File: config.mk
export PLATFORM = asap7
export DESIGN_NAME = whiten_frame_ctrl
export DESIGN_NICKNAME = d
export VERILOG_FILES = /design/src/rtl/whiten_frame_ctrl.sv
export SDC_FILE = /design/constraint.sdc
export NUM_CORES = 1
export LEC_CHECK = 0
export BUFFER_PORTS_ARGS = -buffer_cell BUFx3_ASAP7_75t_R
export CORE_ASPECT_RATIO = 1.25
export CORE_MARGIN = 3
export CORE_UTILIZATION = 59
export CORNER = BC
export DETAILED_ROUTE_END_ITERATION = 8
export PLACE_DENSITY = 0.81
export SLEW_MARGIN = 20
export SYNTH_ARGS = -nofsm -noshare
export SYNTH_HDL_FRONTEND = slang
export SYNTH_SLANG_ARGS = --single-unit
File: constraint.sdc
# times in ps, capacitances in fF
create_clock -name clock -period 290 [get_ports clock]
set_input_delay 29 -clock clock [delete_from_list [all_inputs] [get_ports clock]]
set_output_delay 29 -clock clock [all_outputs]
set_load 10 [all_outputs]
File: src/rtl/whiten_frame_ctrl.sv
// Serial frame builder: preamble, sync word, externally whitened payload, optional CRC-8.
// Optional CRC-8 trailer is enabled by defining WHITEN_FRAME_CTRL_CRC8_EN.
module whiten_frame_ctrl #(
  parameter int          PREAMBLE_BITS = 16,
  parameter logic [15:0] SYNC_WORD     = 16'hD391
) (
  input  logic       clock,
  input  logic       reset,
  input  logic       start,
  input  logic [7:0] len,
  input  logic [7:0] in_data,
  input  logic       in_valid,
  output logic       in_ready,
  output logic       whiten_trigger,
  output logic       whiten_data,
  input  logic       wh_result,
  output logic       tx_bit,
  output logic       tx_valid,
  output logic       busy,
  output logic       done,
  output logic       underrun
);

  localparam logic [2:0] S_IDLE  = 3'd0;
  localparam logic [2:0] S_PRE   = 3'd1;
  localparam logic [2:0] S_SYNC  = 3'd2;
  localparam logic [2:0] S_PAY   = 3'd3;
  localparam logic [2:0] S_CRC   = 3'd4;
  localparam logic [2:0] S_FLUSH = 3'd5;
`ifdef WHITEN_FRAME_CTRL_CRC8_EN
  localparam logic [2:0] S_TAIL  = S_CRC;
`else
  localparam logic [2:0] S_TAIL  = S_FLUSH;
`endif

  logic [2:0] state_q, state_d;
  logic [7:0] slot_q, slot_d;
  logic [2:0] bit_q, bit_d;
  logic [7:0] byte_q, byte_d;
  logic [7:0] len_q, len_d;
  logic [7:0] data_q, data_d;
  logic       underrun_q, underrun_d;
  logic       tx_valid_q, tx_raw_q, wh_sel_q;
`ifdef WHITEN_FRAME_CTRL_CRC8_EN
  logic [7:0] crc_q, crc_d;
`endif

  logic raw_bit, whitened, emit, uf;

  always_comb begin
    raw_bit = 1'b0;
    case (state_q)
      S_PRE:  raw_bit = ~slot_q[0];
      S_SYNC: raw_bit = SYNC_WORD[~slot_q[3:0]];
      S_PAY:  raw_bit = data_q[~bit_q];
`ifdef WHITEN_FRAME_CTRL_CRC8_EN
      S_CRC:  raw_bit = crc_q[~bit_q];
`endif
      default: raw_bit = 1'b0;
    endcase
  end

`ifdef WHITEN_FRAME_CTRL_CRC8_EN
  assign whitened = (state_q == S_PAY) || (state_q == S_CRC);
`else
  assign whitened = (state_q == S_PAY);
`endif
  assign emit     = (state_q == S_PRE) || (state_q == S_SYNC) || whitened;
  // A fetch happens in the last slot of sync and of every non-final byte.
  assign in_ready = ((state_q == S_SYNC) && (slot_q == 8'd15) && (len_q != 8'd0)) ||
                    ((state_q == S_PAY) && (bit_q == 3'd7) && (byte_q != len_q - 8'd1));
  assign uf       = in_ready && !in_valid;

  always_comb begin
    state_d    = state_q;
    slot_d     = slot_q;
    bit_d      = bit_q;
    byte_d     = byte_q;
    len_d      = len_q;
    data_d     = data_q;
    underrun_d = underrun_q;
`ifdef WHITEN_FRAME_CTRL_CRC8_EN
    crc_d      = crc_q;
`endif
    case (state_q)
      S_IDLE: if (start) begin
        state_d    = S_PRE;
        len_d      = len;
        slot_d     = 8'd0;
        underrun_d = 1'b0;
      end
      S_PRE: begin
        slot_d = slot_q + 8'd1;
        if (slot_q == 8'(PREAMBLE_BITS - 1)) begin
          state_d = S_SYNC;
          slot_d  = 8'd0;
        end
      end
      S_SYNC: begin
        slot_d = slot_q + 8'd1;
        if (slot_q == 8'd15) begin
          slot_d = 8'd0;
          bit_d  = 3'd0;
          byte_d = 8'd0;
`ifdef WHITEN_FRAME_CTRL_CRC8_EN
          crc_d  = 8'h00;
`endif
          if (len_q == 8'd0) state_d = S_TAIL;
          else if (in_valid) begin
            state_d = S_PAY;
            data_d  = in_data;
          end else begin
            state_d    = S_IDLE;
            underrun_d = 1'b1;
          end
        end
      end
      S_PAY: begin
        bit_d = bit_q + 3'd1;
`ifdef WHITEN_FRAME_CTRL_CRC8_EN
        crc_d = {crc_q[6:0], 1'b0} ^ ((crc_q[7] ^ raw_bit) ? 8'h07 : 8'h00);
`endif
        if (bit_q == 3'd7) begin
          if (byte_q == len_q - 8'd1) state_d = S_TAIL;
          else if (in_valid) begin
            data_d = in_data;
            byte_d = byte_q + 8'd1;
          end else begin
            state_d    = S_IDLE;
            underrun_d = 1'b1;
          end
        end
      end
`ifdef WHITEN_FRAME_CTRL_CRC8_EN
      S_CRC: begin
        bit_d = bit_q + 3'd1;
        if (bit_q == 3'd7) state_d = S_FLUSH;
      end
`endif
      S_FLUSH: state_d = S_IDLE;
      default: state_d = S_IDLE;
    endcase
  end

  always_ff @(posedge clock) begin
    if (!reset) begin
      state_q    <= S_IDLE;
      slot_q     <= 8'd0;
      bit_q      <= 3'd0;
      byte_q     <= 8'd0;
      len_q      <= 8'd0;
      data_q     <= 8'd0;
      underrun_q <= 1'b0;
      tx_valid_q <= 1'b0;
      tx_raw_q   <= 1'b0;
      wh_sel_q   <= 1'b0;
`ifdef WHITEN_FRAME_CTRL_CRC8_EN
      crc_q      <= 8'h00;
`endif
    end else begin
      state_q    <= state_d;
      slot_q     <= slot_d;
      bit_q      <= bit_d;
      byte_q     <= byte_d;
      len_q      <= len_d;
      data_q     <= data_d;
      underrun_q <= underrun_d;
      // Every slot is shown one cycle late; an underrun kills the pending bit.
      tx_valid_q <= emit && !uf;
      tx_raw_q   <= emit && !whitened && raw_bit;
      wh_sel_q   <= whitened && !uf;
`ifdef WHITEN_FRAME_CTRL_CRC8_EN
      crc_q      <= crc_d;
`endif
    end
  end

  assign whiten_trigger = whitened;
  assign whiten_data    = whitened && raw_bit;
  assign tx_bit         = wh_sel_q ? wh_result : tx_raw_q;
  assign tx_valid       = tx_valid_q;
  assign busy           = (state_q != S_IDLE);
  assign done           = (state_q == S_FLUSH);
  assign underrun       = underrun_q;

endmodule

# Yosys cells after proc, flatten, opt, wreduce, memory -nomap -nowiden

Memory sizes are Yosys's and may differ from the RTL's.
Index checks and enable logic that the tools add are counted.

Register bits after elaboration: 42
ROM bits: 16
Bits of input ports: 21
Output and inout bits: 8
Logic and storage cells: 104
Memories kept: 1

Memory list:

| memory          | words | width | rd ports | clocked after memory_dff | write ports | RTL line | RTL |
|---|---|---|---|---|---|---|---|
| (no name shown) | 16    | 1     | 1        | 0                        | 0           | 54       | `S_SYNC: raw_bit = SYNC_WORD[~slot_q[3:0]];` |

$add $sub $neg: 4
Magnitude comparators: 2
Eq/ne operators: 16
Muxes and demuxes: 37
Bitwise operators: 3
Reduce and logical (&&, ||, !) cells: 31

Operator list:

| kind                | number |
|---|---|
| $mux 8              | 11 |
| $pmux 8 s2          | 3 |
| $mux 3              | 8 |
| $add 8x1->8 const B | 2 |
| $reduce_and 5->1    | 3 |
| $pmux 3 s4          | 1 |
| $logic_and 1x1->1   | 10 |
| $mux 1              | 9 |
| $eq 8x4->1 const B  | 1 |
| $eq 8x8->1          | 1 |
| $logic_not 8->1     | 1 |
| $ne 2x2->1 const B  | 4 |
| $ne 8x8->1          | 1 |
| $reduce_bool 8->1   | 1 |
| $sub 8x1->8 const B | 1 |
| $eq 3x2->1 const B  | 2 |
| $eq 3x3->1 const B  | 2 |
| $ne 2x1->1 const B  | 3 |
| $pmux 1 s3          | 2 |
| $pmux 3 s2          | 1 |
| $reduce_and 2->1    | 3 |
| $reduce_and 6->1    | 1 |
| $reduce_bool 3->1   | 2 |
| $lt 4x5->1 const B  | 1 |
| other kinds (14)    | 19 |

# Depth between registers and ports, before layout

Gate-level depths: netlist of the first run.

Depth in word-level cells: 7
Depth in mapped cells: 10
Mapped depth without buffers: 7

# Worst setup path after synthesis of the first run

Ideal clock, no wire load.

Kind: register -> register
Start: reg slot_q[0]
End: reg data_q[7]
Library setup time: 15.2 ps
Arrival time: 258.5 ps
Required time: 274.8 ps
Path slack: 16.3 ps
Stages on the path, launching flop included: 11
Path buffers: 3
Period minus slack after synthesis: 273.7 ps
Path through: DFFHQNx1 > OR4x2 > OR5x1 > AO21x1 > BUFx6f > OR4x1 > AO21x1 > BUFx6f > BUFx12f > NAND2x1 > OA211x2

Longest elaborated chain between the ends: 3

RTL lines:

| what                       | RTL line | RTL |
|---|---|---|
| start, declared            | 37       | `logic [7:0] slot_q, slot_d;` |
| start signal, assigned     | 162      | `slot_q <= slot_d;` |
| $eq 8x4->1                 | 101      | `if (slot_q == 8'd15) begin` |
| $ne 2x1->1 (no line)       | n/a      |  |
| $reduce_and 5->1 (no line) | n/a      |  |
| end signal, assigned       | 166      | `data_q <= data_d;` |
| end, declared              | 41       | `logic [7:0] data_q, data_d;` |

No other way between the ends.
A chain may end at the register's enable or synchronous reset.

# Final worst setup path of the first run

Start: reg slot_q[2]
End: out in_ready

Longest elaborated chain between the ends: 4

RTL lines:

| what                            | RTL line | RTL |
|---|---|---|
| $eq 8x4->1                      | 70       | `assign in_ready = ((state_q == S_SYNC) && (slot_q == 8'd15) && (len_q != 8'd0)) \|\|` |
| $logic_and 1x1->1 (2 in series) | 70       |  |
| $logic_or 1x1->1                | 70       |  |
| end, declared                   | 13       | `output logic in_ready,` |

No other way between the ends.

==> impl_results.md, run 1 <==
- Status: complete, no violations
- Setup CP Type: flip-flop to output pin
- Max-Cap Viols: 0
- Final non-filler cell total: 401
- Syn Inst Count: 299
- CTS H-tree lvls: 2
- CP most frequent cell: BUFx3
- Worst Path Buf+Inv: 2
- Tot GR Track Use: 0.0449
- Drc violations: 0
- Final hold vios: 0
- Global-route wire length before repair: 1.16 mm
- Reg clk slew, reported paths: around 29 ps
- Hold crit path type: input port to flip-flop
- Top delay family on crit path: simple AND/OR/NAND/NOR gates
- Detailed Route WL: 713 um
- Total grt overflow: 0
- I/O pin total: 29
- Worst slew margin: 0.802
- Skew-Pair Late Insertion Delay: about 40 ps
- Die ar.: 194 sq um
- Sequential power share: 0.346
- Share of layout cells above drive strength 1: 0.442
- Placed Instances: 383
- Drt pass-1 iters: 3
- Yosys cell types: 33
- # diodes: 0
- Initial Util: 0.626
- TNS Setup: 0 ps
- Port Buffers: 28
- Final worst path period share: 0.969
- FF+latch count, synth: 42
- Net Switching: 0.000357 W
- Final #Nets: approximately 360
- Vias: 2716
- Syn avg cell area: 0.123 sq um
- FILL cells: 329
- VDD IR max: 4.18 mV
- Syn. warnings: 1
- Die H: 14.8 um
- Clock buffer count from CTS: 5
- Main combinational cell family by area after synthesis: simple AND/OR/NAND/NOR gates
- Crit-path max FO: 8
- Synth Cell Area: 36.8 sq um
- Post-Syn Nets: between 300 and 400
- Detailed Place HPWL: 549 um
- Top cell type's share of synthesized area: 0.333
- Die width: roughly 13 um
- Post-route ant nets: 0
- Max Freq: 3560 MHz
- Worst EP required: 261 ps
- Max incr delay on CP: 47 ps
- Worst setup EP type: output pin
- Xor/xnor share of the synthesized area: 0.0567
- Switching Fraction: 0.393
- Slew @ Worst Pin: roughly 63 ps
- RSZ-0062 raised after global routing: no
- Buffer depth of the longest clock path: 2
- Worst path cell trace: OR4x2 > OR5x1 > AO21x1 > BUFx3 > NOR2x1 > AO32x1 > BUFx3
- CORE AREA: 58.8 sq um
- Fin util: 0.716
- Clock root buffer: BUFx2
- Leakage power: 28.8 nW
- Worst setup SP type: flip-flop
- Min cycle time layout: 281 ps
- Layout Skew: 4.21 ps
- Average wire per standard cell: 1.78 um
- Clk network pwr share: 0.116
- Synth top area cells: DFFHQNx1 33%, OA211x2 10%, NAND2x1 6.4%, AO21x1 5.2%, XNOR2x2 4.8%
- Int Pwr: 0.000552 W
- PwrDens: roughly 22000 nW/um^2
- CTS tree: done
- Logic pwr share: 0.538
- Post-synthesis adder-cell area fraction: 0
- Crit-path slowest cell: DFFHQNx1
- DR iter-0 viols: 73
- Sequential area share after synthesis: 0.333
- Fraction of the mapped netlist area in compound gates: 0.267
- Setup Viol. Count Final: 0
- Layout area overhead: 14.4%
- Simple-gate share of the synthesized area: 0.268
- Vias per inst: 6.77
- Total power: 0.000909 W
- CTS sink cnt: 42
- Pin count of the biggest net entering global routing: 39
- Vias in the first global route: between 2000 and 3000
- Row Count: 31
- GP Congestion: 0.553
- Max-slew violation count: 0
- Arr. time, crit path: 252 ps
- Biggest area consumer among synthesized cells: DFFHQNx1
-- layer usage --
layer	global-route usage	vias to the layer above	routed length, um
M1	-	1124	-
M2	0.0862	1434	239
M3	0.0945	124	373
M4	0.0165	34	55
M5	0.0196	0	44
M6	0	0	0
M7	0	-	0
-- synthesized netlist by cell type, drive strengths merged --
master  count
AND2       19
AND3       18
AND4        6
AND5        1
AO21       22
AO22        1
AO221       2
AO32        3
AOI21       3
AOI211      1
AOI22       1
BUF        13
DFFHQN     42
INV        34
NAND2      27
NOR2        9
NOR3        1
OA21       15
OA211      33
OA31        1
OAI21       7
OR2         7
OR3        15
OR4         3
OR5         2
XNOR2      11
XOR2        2
-- worst paths after layout --
| kind | start | to | slack, ps | cells after the start |
|---|---|---|---|---|
| max reg2reg | state_q[1]$_SDFFE_PN0P_ | data_q[3]$_SDFFE_PN0P_ | 37 | 8 |
| min | len[3] | len_q[3]$_SDFFE_PN0P_ | 5 | 2 |
| min reg2reg | slot_q[6]$_SDFFE_PN0P_ | slot_q[6]$_SDFFE_PN0P_ | 52 | 2 |
| max | slot_q[2]$_SDFFE_PN0P_ | in_ready | 9 | 7 |
-- through the flow --
step | area, sq um | setup WS, ps | hold slack [ps]
after global placement | 40.3 | 32.0 | 49.9
final | 42.1 | 8.95 | 5.45
after CTS | 41.8 | 1.72 | 5.29
after floorplan | 36.8 | 16.3 | 40.1
after global routing | 42.1 | 2.57 | 3.56
after detailed placement | 40.3 | 29.4 | 50.7
-- worst register-to-register path, delay by kind of cell (launching register included) --
family / cells / stage delay (ps)
AO/OA/AOI/OAI: 2 / 36
buffers and inverters: 2 / 51
flip-flops: 1 / 58
AND/OR/NAND/NOR: 4 / 100
-- registers in the layout (all words and copies together), names as in the netlist, 3 cells and up --
name,flops
bit_q,3
state_q,3
byte_q,8
len_q,8
data_q,8
slot_q,8
-- what timing repair did --
action,4_1_cts,5_1_grt
setup buffers,9,1
gates cloned,0,0
hold buffers,0,0
endpoints found under the setup margin,1,1
pin swaps,0,1
gates resized for setup,4,2
-- final cells by class --
cell class,instances,area (sq um),area share
multi-input cells,210,21.9,0.521
flip-flops and latches,42,12.3,0.292
repair buffers,45,3.99,0.0950
well taps,62,1.81,0.0430
inverters,34,1.49,0.0354
clock buffers,7,0.510,0.0121
clock inverters,1,0.0729,0.00173
-- power by group through the flow --
| stage | clock [W] | combinational, W | sequential, W |
|---|---|---|---|
| floorplan | 0 | 0.000401 | 0.000320 |
| global placement | 0 | 0.000454 | 0.000326 |
| detailed placement | 0 | 0.000456 | 0.000326 |
| CTS | 0.000106 | 0.000483 | 0.000314 |
| global route | 0.000111 | 0.000509 | 0.000317 |
| finish | 0.000106 | 0.000489 | 0.000315 |
-- cell usage in the layout, fill, tap and decap left out, types with 13 or more instances in the layout --
| master | Yosys | layout |
|---|---|---|
| NAND2x1 | 27 | 26 |
| AND3x1 | 18 | 17 |
| AND2x2 | 19 | 19 |
| INVx1 | 34 | 34 |
| OA211x2 | 33 | 33 |
| BUFx3 | 1 | 44 |
| OA21x2 | 15 | 15 |
| OR3x1 | 13 | 13 |
| DFFHQNx1 | 42 | 39 |
| AO21x1 | 22 | 22 |
-- kinds of logic (layout without fill, tap and decap cells) --
group / Yosys count / count (layout)
xor gates and xnor gates: 13 / 13
AOI/OAI and AO/OA: 89 / 89
buffers and inverters: 47 / 87
and+or+nand+nor: 108 / 108
DFF: 42 / 42
(Power assumes the default switching activity.)
==> inputs of run 2 (changes only) <==
--- a/config.mk
+++ b/config.mk
@@ -6,12 +6,13 @@
 export NUM_CORES = 1
 export LEC_CHECK = 0
 export BUFFER_PORTS_ARGS = -buffer_cell BUFx3_ASAP7_75t_R
-export CORE_ASPECT_RATIO = 1.25
+export CELL_PAD_IN_SITES_DETAIL_PLACEMENT = 2
+export CELL_PAD_IN_SITES_GLOBAL_PLACEMENT = 2
 export CORE_MARGIN = 3
-export CORE_UTILIZATION = 59
+export CORE_UTILIZATION = 38
 export CORNER = BC
 export DETAILED_ROUTE_END_ITERATION = 8
-export PLACE_DENSITY = 0.81
+export PLACE_DENSITY_LB_ADDON = 0.1
 export SLEW_MARGIN = 20
 export SYNTH_ARGS = -nofsm -noshare
 export SYNTH_HDL_FRONTEND = slang
==> run 2 against run 1 <==
Effect of this change: worst hold slack got worse by 0.94 ps; sequential power about the same; flip-flop and latch count did not move; die area rose by 30%; final cell count increased by 2.7%; routed wire length increased by 19%; cell area is 2.6% higher; core utilization decreased by 25 points; critical endpoint unchanged; largest power group unchanged.
==> impl_results.md, run 2 (synthesis results as in run 1) <==
- Vias: ~2700
- Pin count of the biggest net entering global routing: 39
- Setup Viol. Count Final: 0
- Leakage power: 29.7 nW
- Fin area: 43.1 sq um
- Status: complete, no violations
- Max-Cap Viols: 0
- PwrDens: 22500 nW/um^2
- Worst setup EP type: output pin
- Average wire per standard cell: 2.07 um
- Worst setup SP type: flip-flop
- Share of layout cells above drive strength 1: 0.453
- Post-DP Area: about 40 sq um
- Buffer depth of the longest clock path: 2
- Detailed Place HPWL: between 600 and 700 um
- CTS sink cnt: 42
- Slew @ Worst Pin: 65.8 ps
- CORE AREA: approximately 92 sq um
- Die ar.: 251 sq um
- CTS tree: done
- Max-slew violation count: 0
- Tot GR Track Use: 0.0408
- Commonest non-fill, non-tap cell in the layout: BUFx3
- Min cycle time layout: approximately 280 ps
- Row Count: 35
- I/O pin total: 29
- GP Congestion: 0.503
- Worst path cell trace: AND4x1 > BUFx3 > AND3x2 > OAI21x1 > AND3x4 > NAND2x2 > AO32x1 > BUFx6f
- Vias per inst: 6.65
- Top delay family on crit path: simple AND/OR/NAND/NOR gates
- Hold crit path type: input port to flip-flop
- Most frequent cells in the layout: 47 x BUFx3, 39 x DFFHQNx1, 34 x INVx1
- Crit-path slowest cell: DFFHQNx1
- Die width: approximately 16 um
- Drc violations: 0
- Final #Nets: 363
- Pre-CTS setup slack: around 26 ps
- Reg clk slew, reported paths: 30 ps
- VDD IR max: 5.57 mV
- Setup CP Type: flip-flop to output pin
- Vias in the first global route: 2754
- DR iter-0 viols: roughly 50
- Layout Skew: 4.32 ps
- Die H: 15.8 um
- Worst Path Buf+Inv: 2
- Worst EP required: 261 ps
- Crit-path max FO: 5
- Layout area overhead: 17.4%
- Arr. time, crit path: 251 ps
- Final hold vios: 0
- Skew-Pair Late Insertion Delay: 41 ps
- Detailed Route WL: approximately 850 um
- Max Freq: 3570 MHz
- Drt pass-1 iters: 4
- FILL cells: approximately 600
- Placed Instances: 391
- Final WS setup: 9.64 ps
- Final non-filler cell total: 412
- Total grt overflow: 0
- Global-route wire length before repair: 1.34 mm
- Worst slew margin: 0.794
- Post-route ant nets: 0
- TNS Setup: 0 ps
- # diodes: 0
- Hold buffer count at CTS: 0
- Max incr delay on CP: ~50 ps
- Clock root buffer: BUFx2
- Clock buffer count from CTS: 5
- Final worst path period share: 0.967
- CTS H-tree lvls: 2
- Port Buffers: 28
- Initial Util: 0.398
==> run 2: cell types whose count changed in the layout (fill, tap and decap cells not counted), sizes merged <==
cell and change:
BUF +4, INV -1
==> run 2: per-layer routing <==
metal | routed length [um] | global-route usage | vias to the layer above
M7 | 0 | 0 | -
M6 | 0 | 0 | 0
M5 | 32 | 0.0135 | 0
M4 | 43 | 0.0147 | 27
M3 | 430 | 0.0832 | 66
M2 | 344 | 0.0857 | 1517
M1 | - | - | 1131
==> run 2: final timing paths <==
check	end	cells after the start	start	slack (ps)
max reg2reg	data_q[6]$_SDFFE_PN0P_	8	slot_q[0]$_SDFFE_PN0P_	38
max	in_ready	8	len_q[3]$_SDFFE_PN0P_	10
min	len_q[3]$_SDFFE_PN0P_	2	len[3]	5
min reg2reg	slot_q[6]$_SDFFE_PN0P_	2	slot_q[6]$_SDFFE_PN0P_	52
==> run 2: repair_timing <==
action                                  4_1_cts  5_1_grt
pin swaps                                     1        2
gates resized for setup                       7        3
hold endpoints to repair                      0        0
endpoints found under the setup margin        1        1
setup buffers                                12        2
==> run 2: final cells by class <==
type	instances	area, sq um	area share
multi-input cells	210	22.1	0.512
clock buffers	7	0.831	0.0193
well taps	70	2.04	0.0473
flip-flops and latches	42	12.3	0.285
repair buffers	49	4.40	0.102
inverters	34	1.49	0.0345
==> run 2: per-stage QoR <==
step	util	power (W)	hold slack [ps]
2_1_floorplan	-	0.000721	40.1
3_3_place_gp	0.439	0.000789	50.6
3_5_place_dp	0.439	0.000792	50.7
4_1_cts	0.463	0.000964	3.54
5_1_grt	0.467	0.00101	1.81
6_report	0.467	0.000970	4.51
==> run 2: worst register-to-register path: stages, from the launching register on <==
cell      delay (ps)
DFFHQNx1          42
OR4x2             38
OR5x1             40
AO21x1            21
OR4x1             26
AO21x1            16
BUFx3             23
NAND2x1           17
OA211x2           20
==> run 2: power breakdown <==
group | total (W) | switching, W | internal, W
Sequential | 0.000317 | 0.0000374 | 0.000279
Combinational | 0.000510 | 0.000257 | 0.000253
Clock | 0.000144 | 0.0000736 | 0.0000701
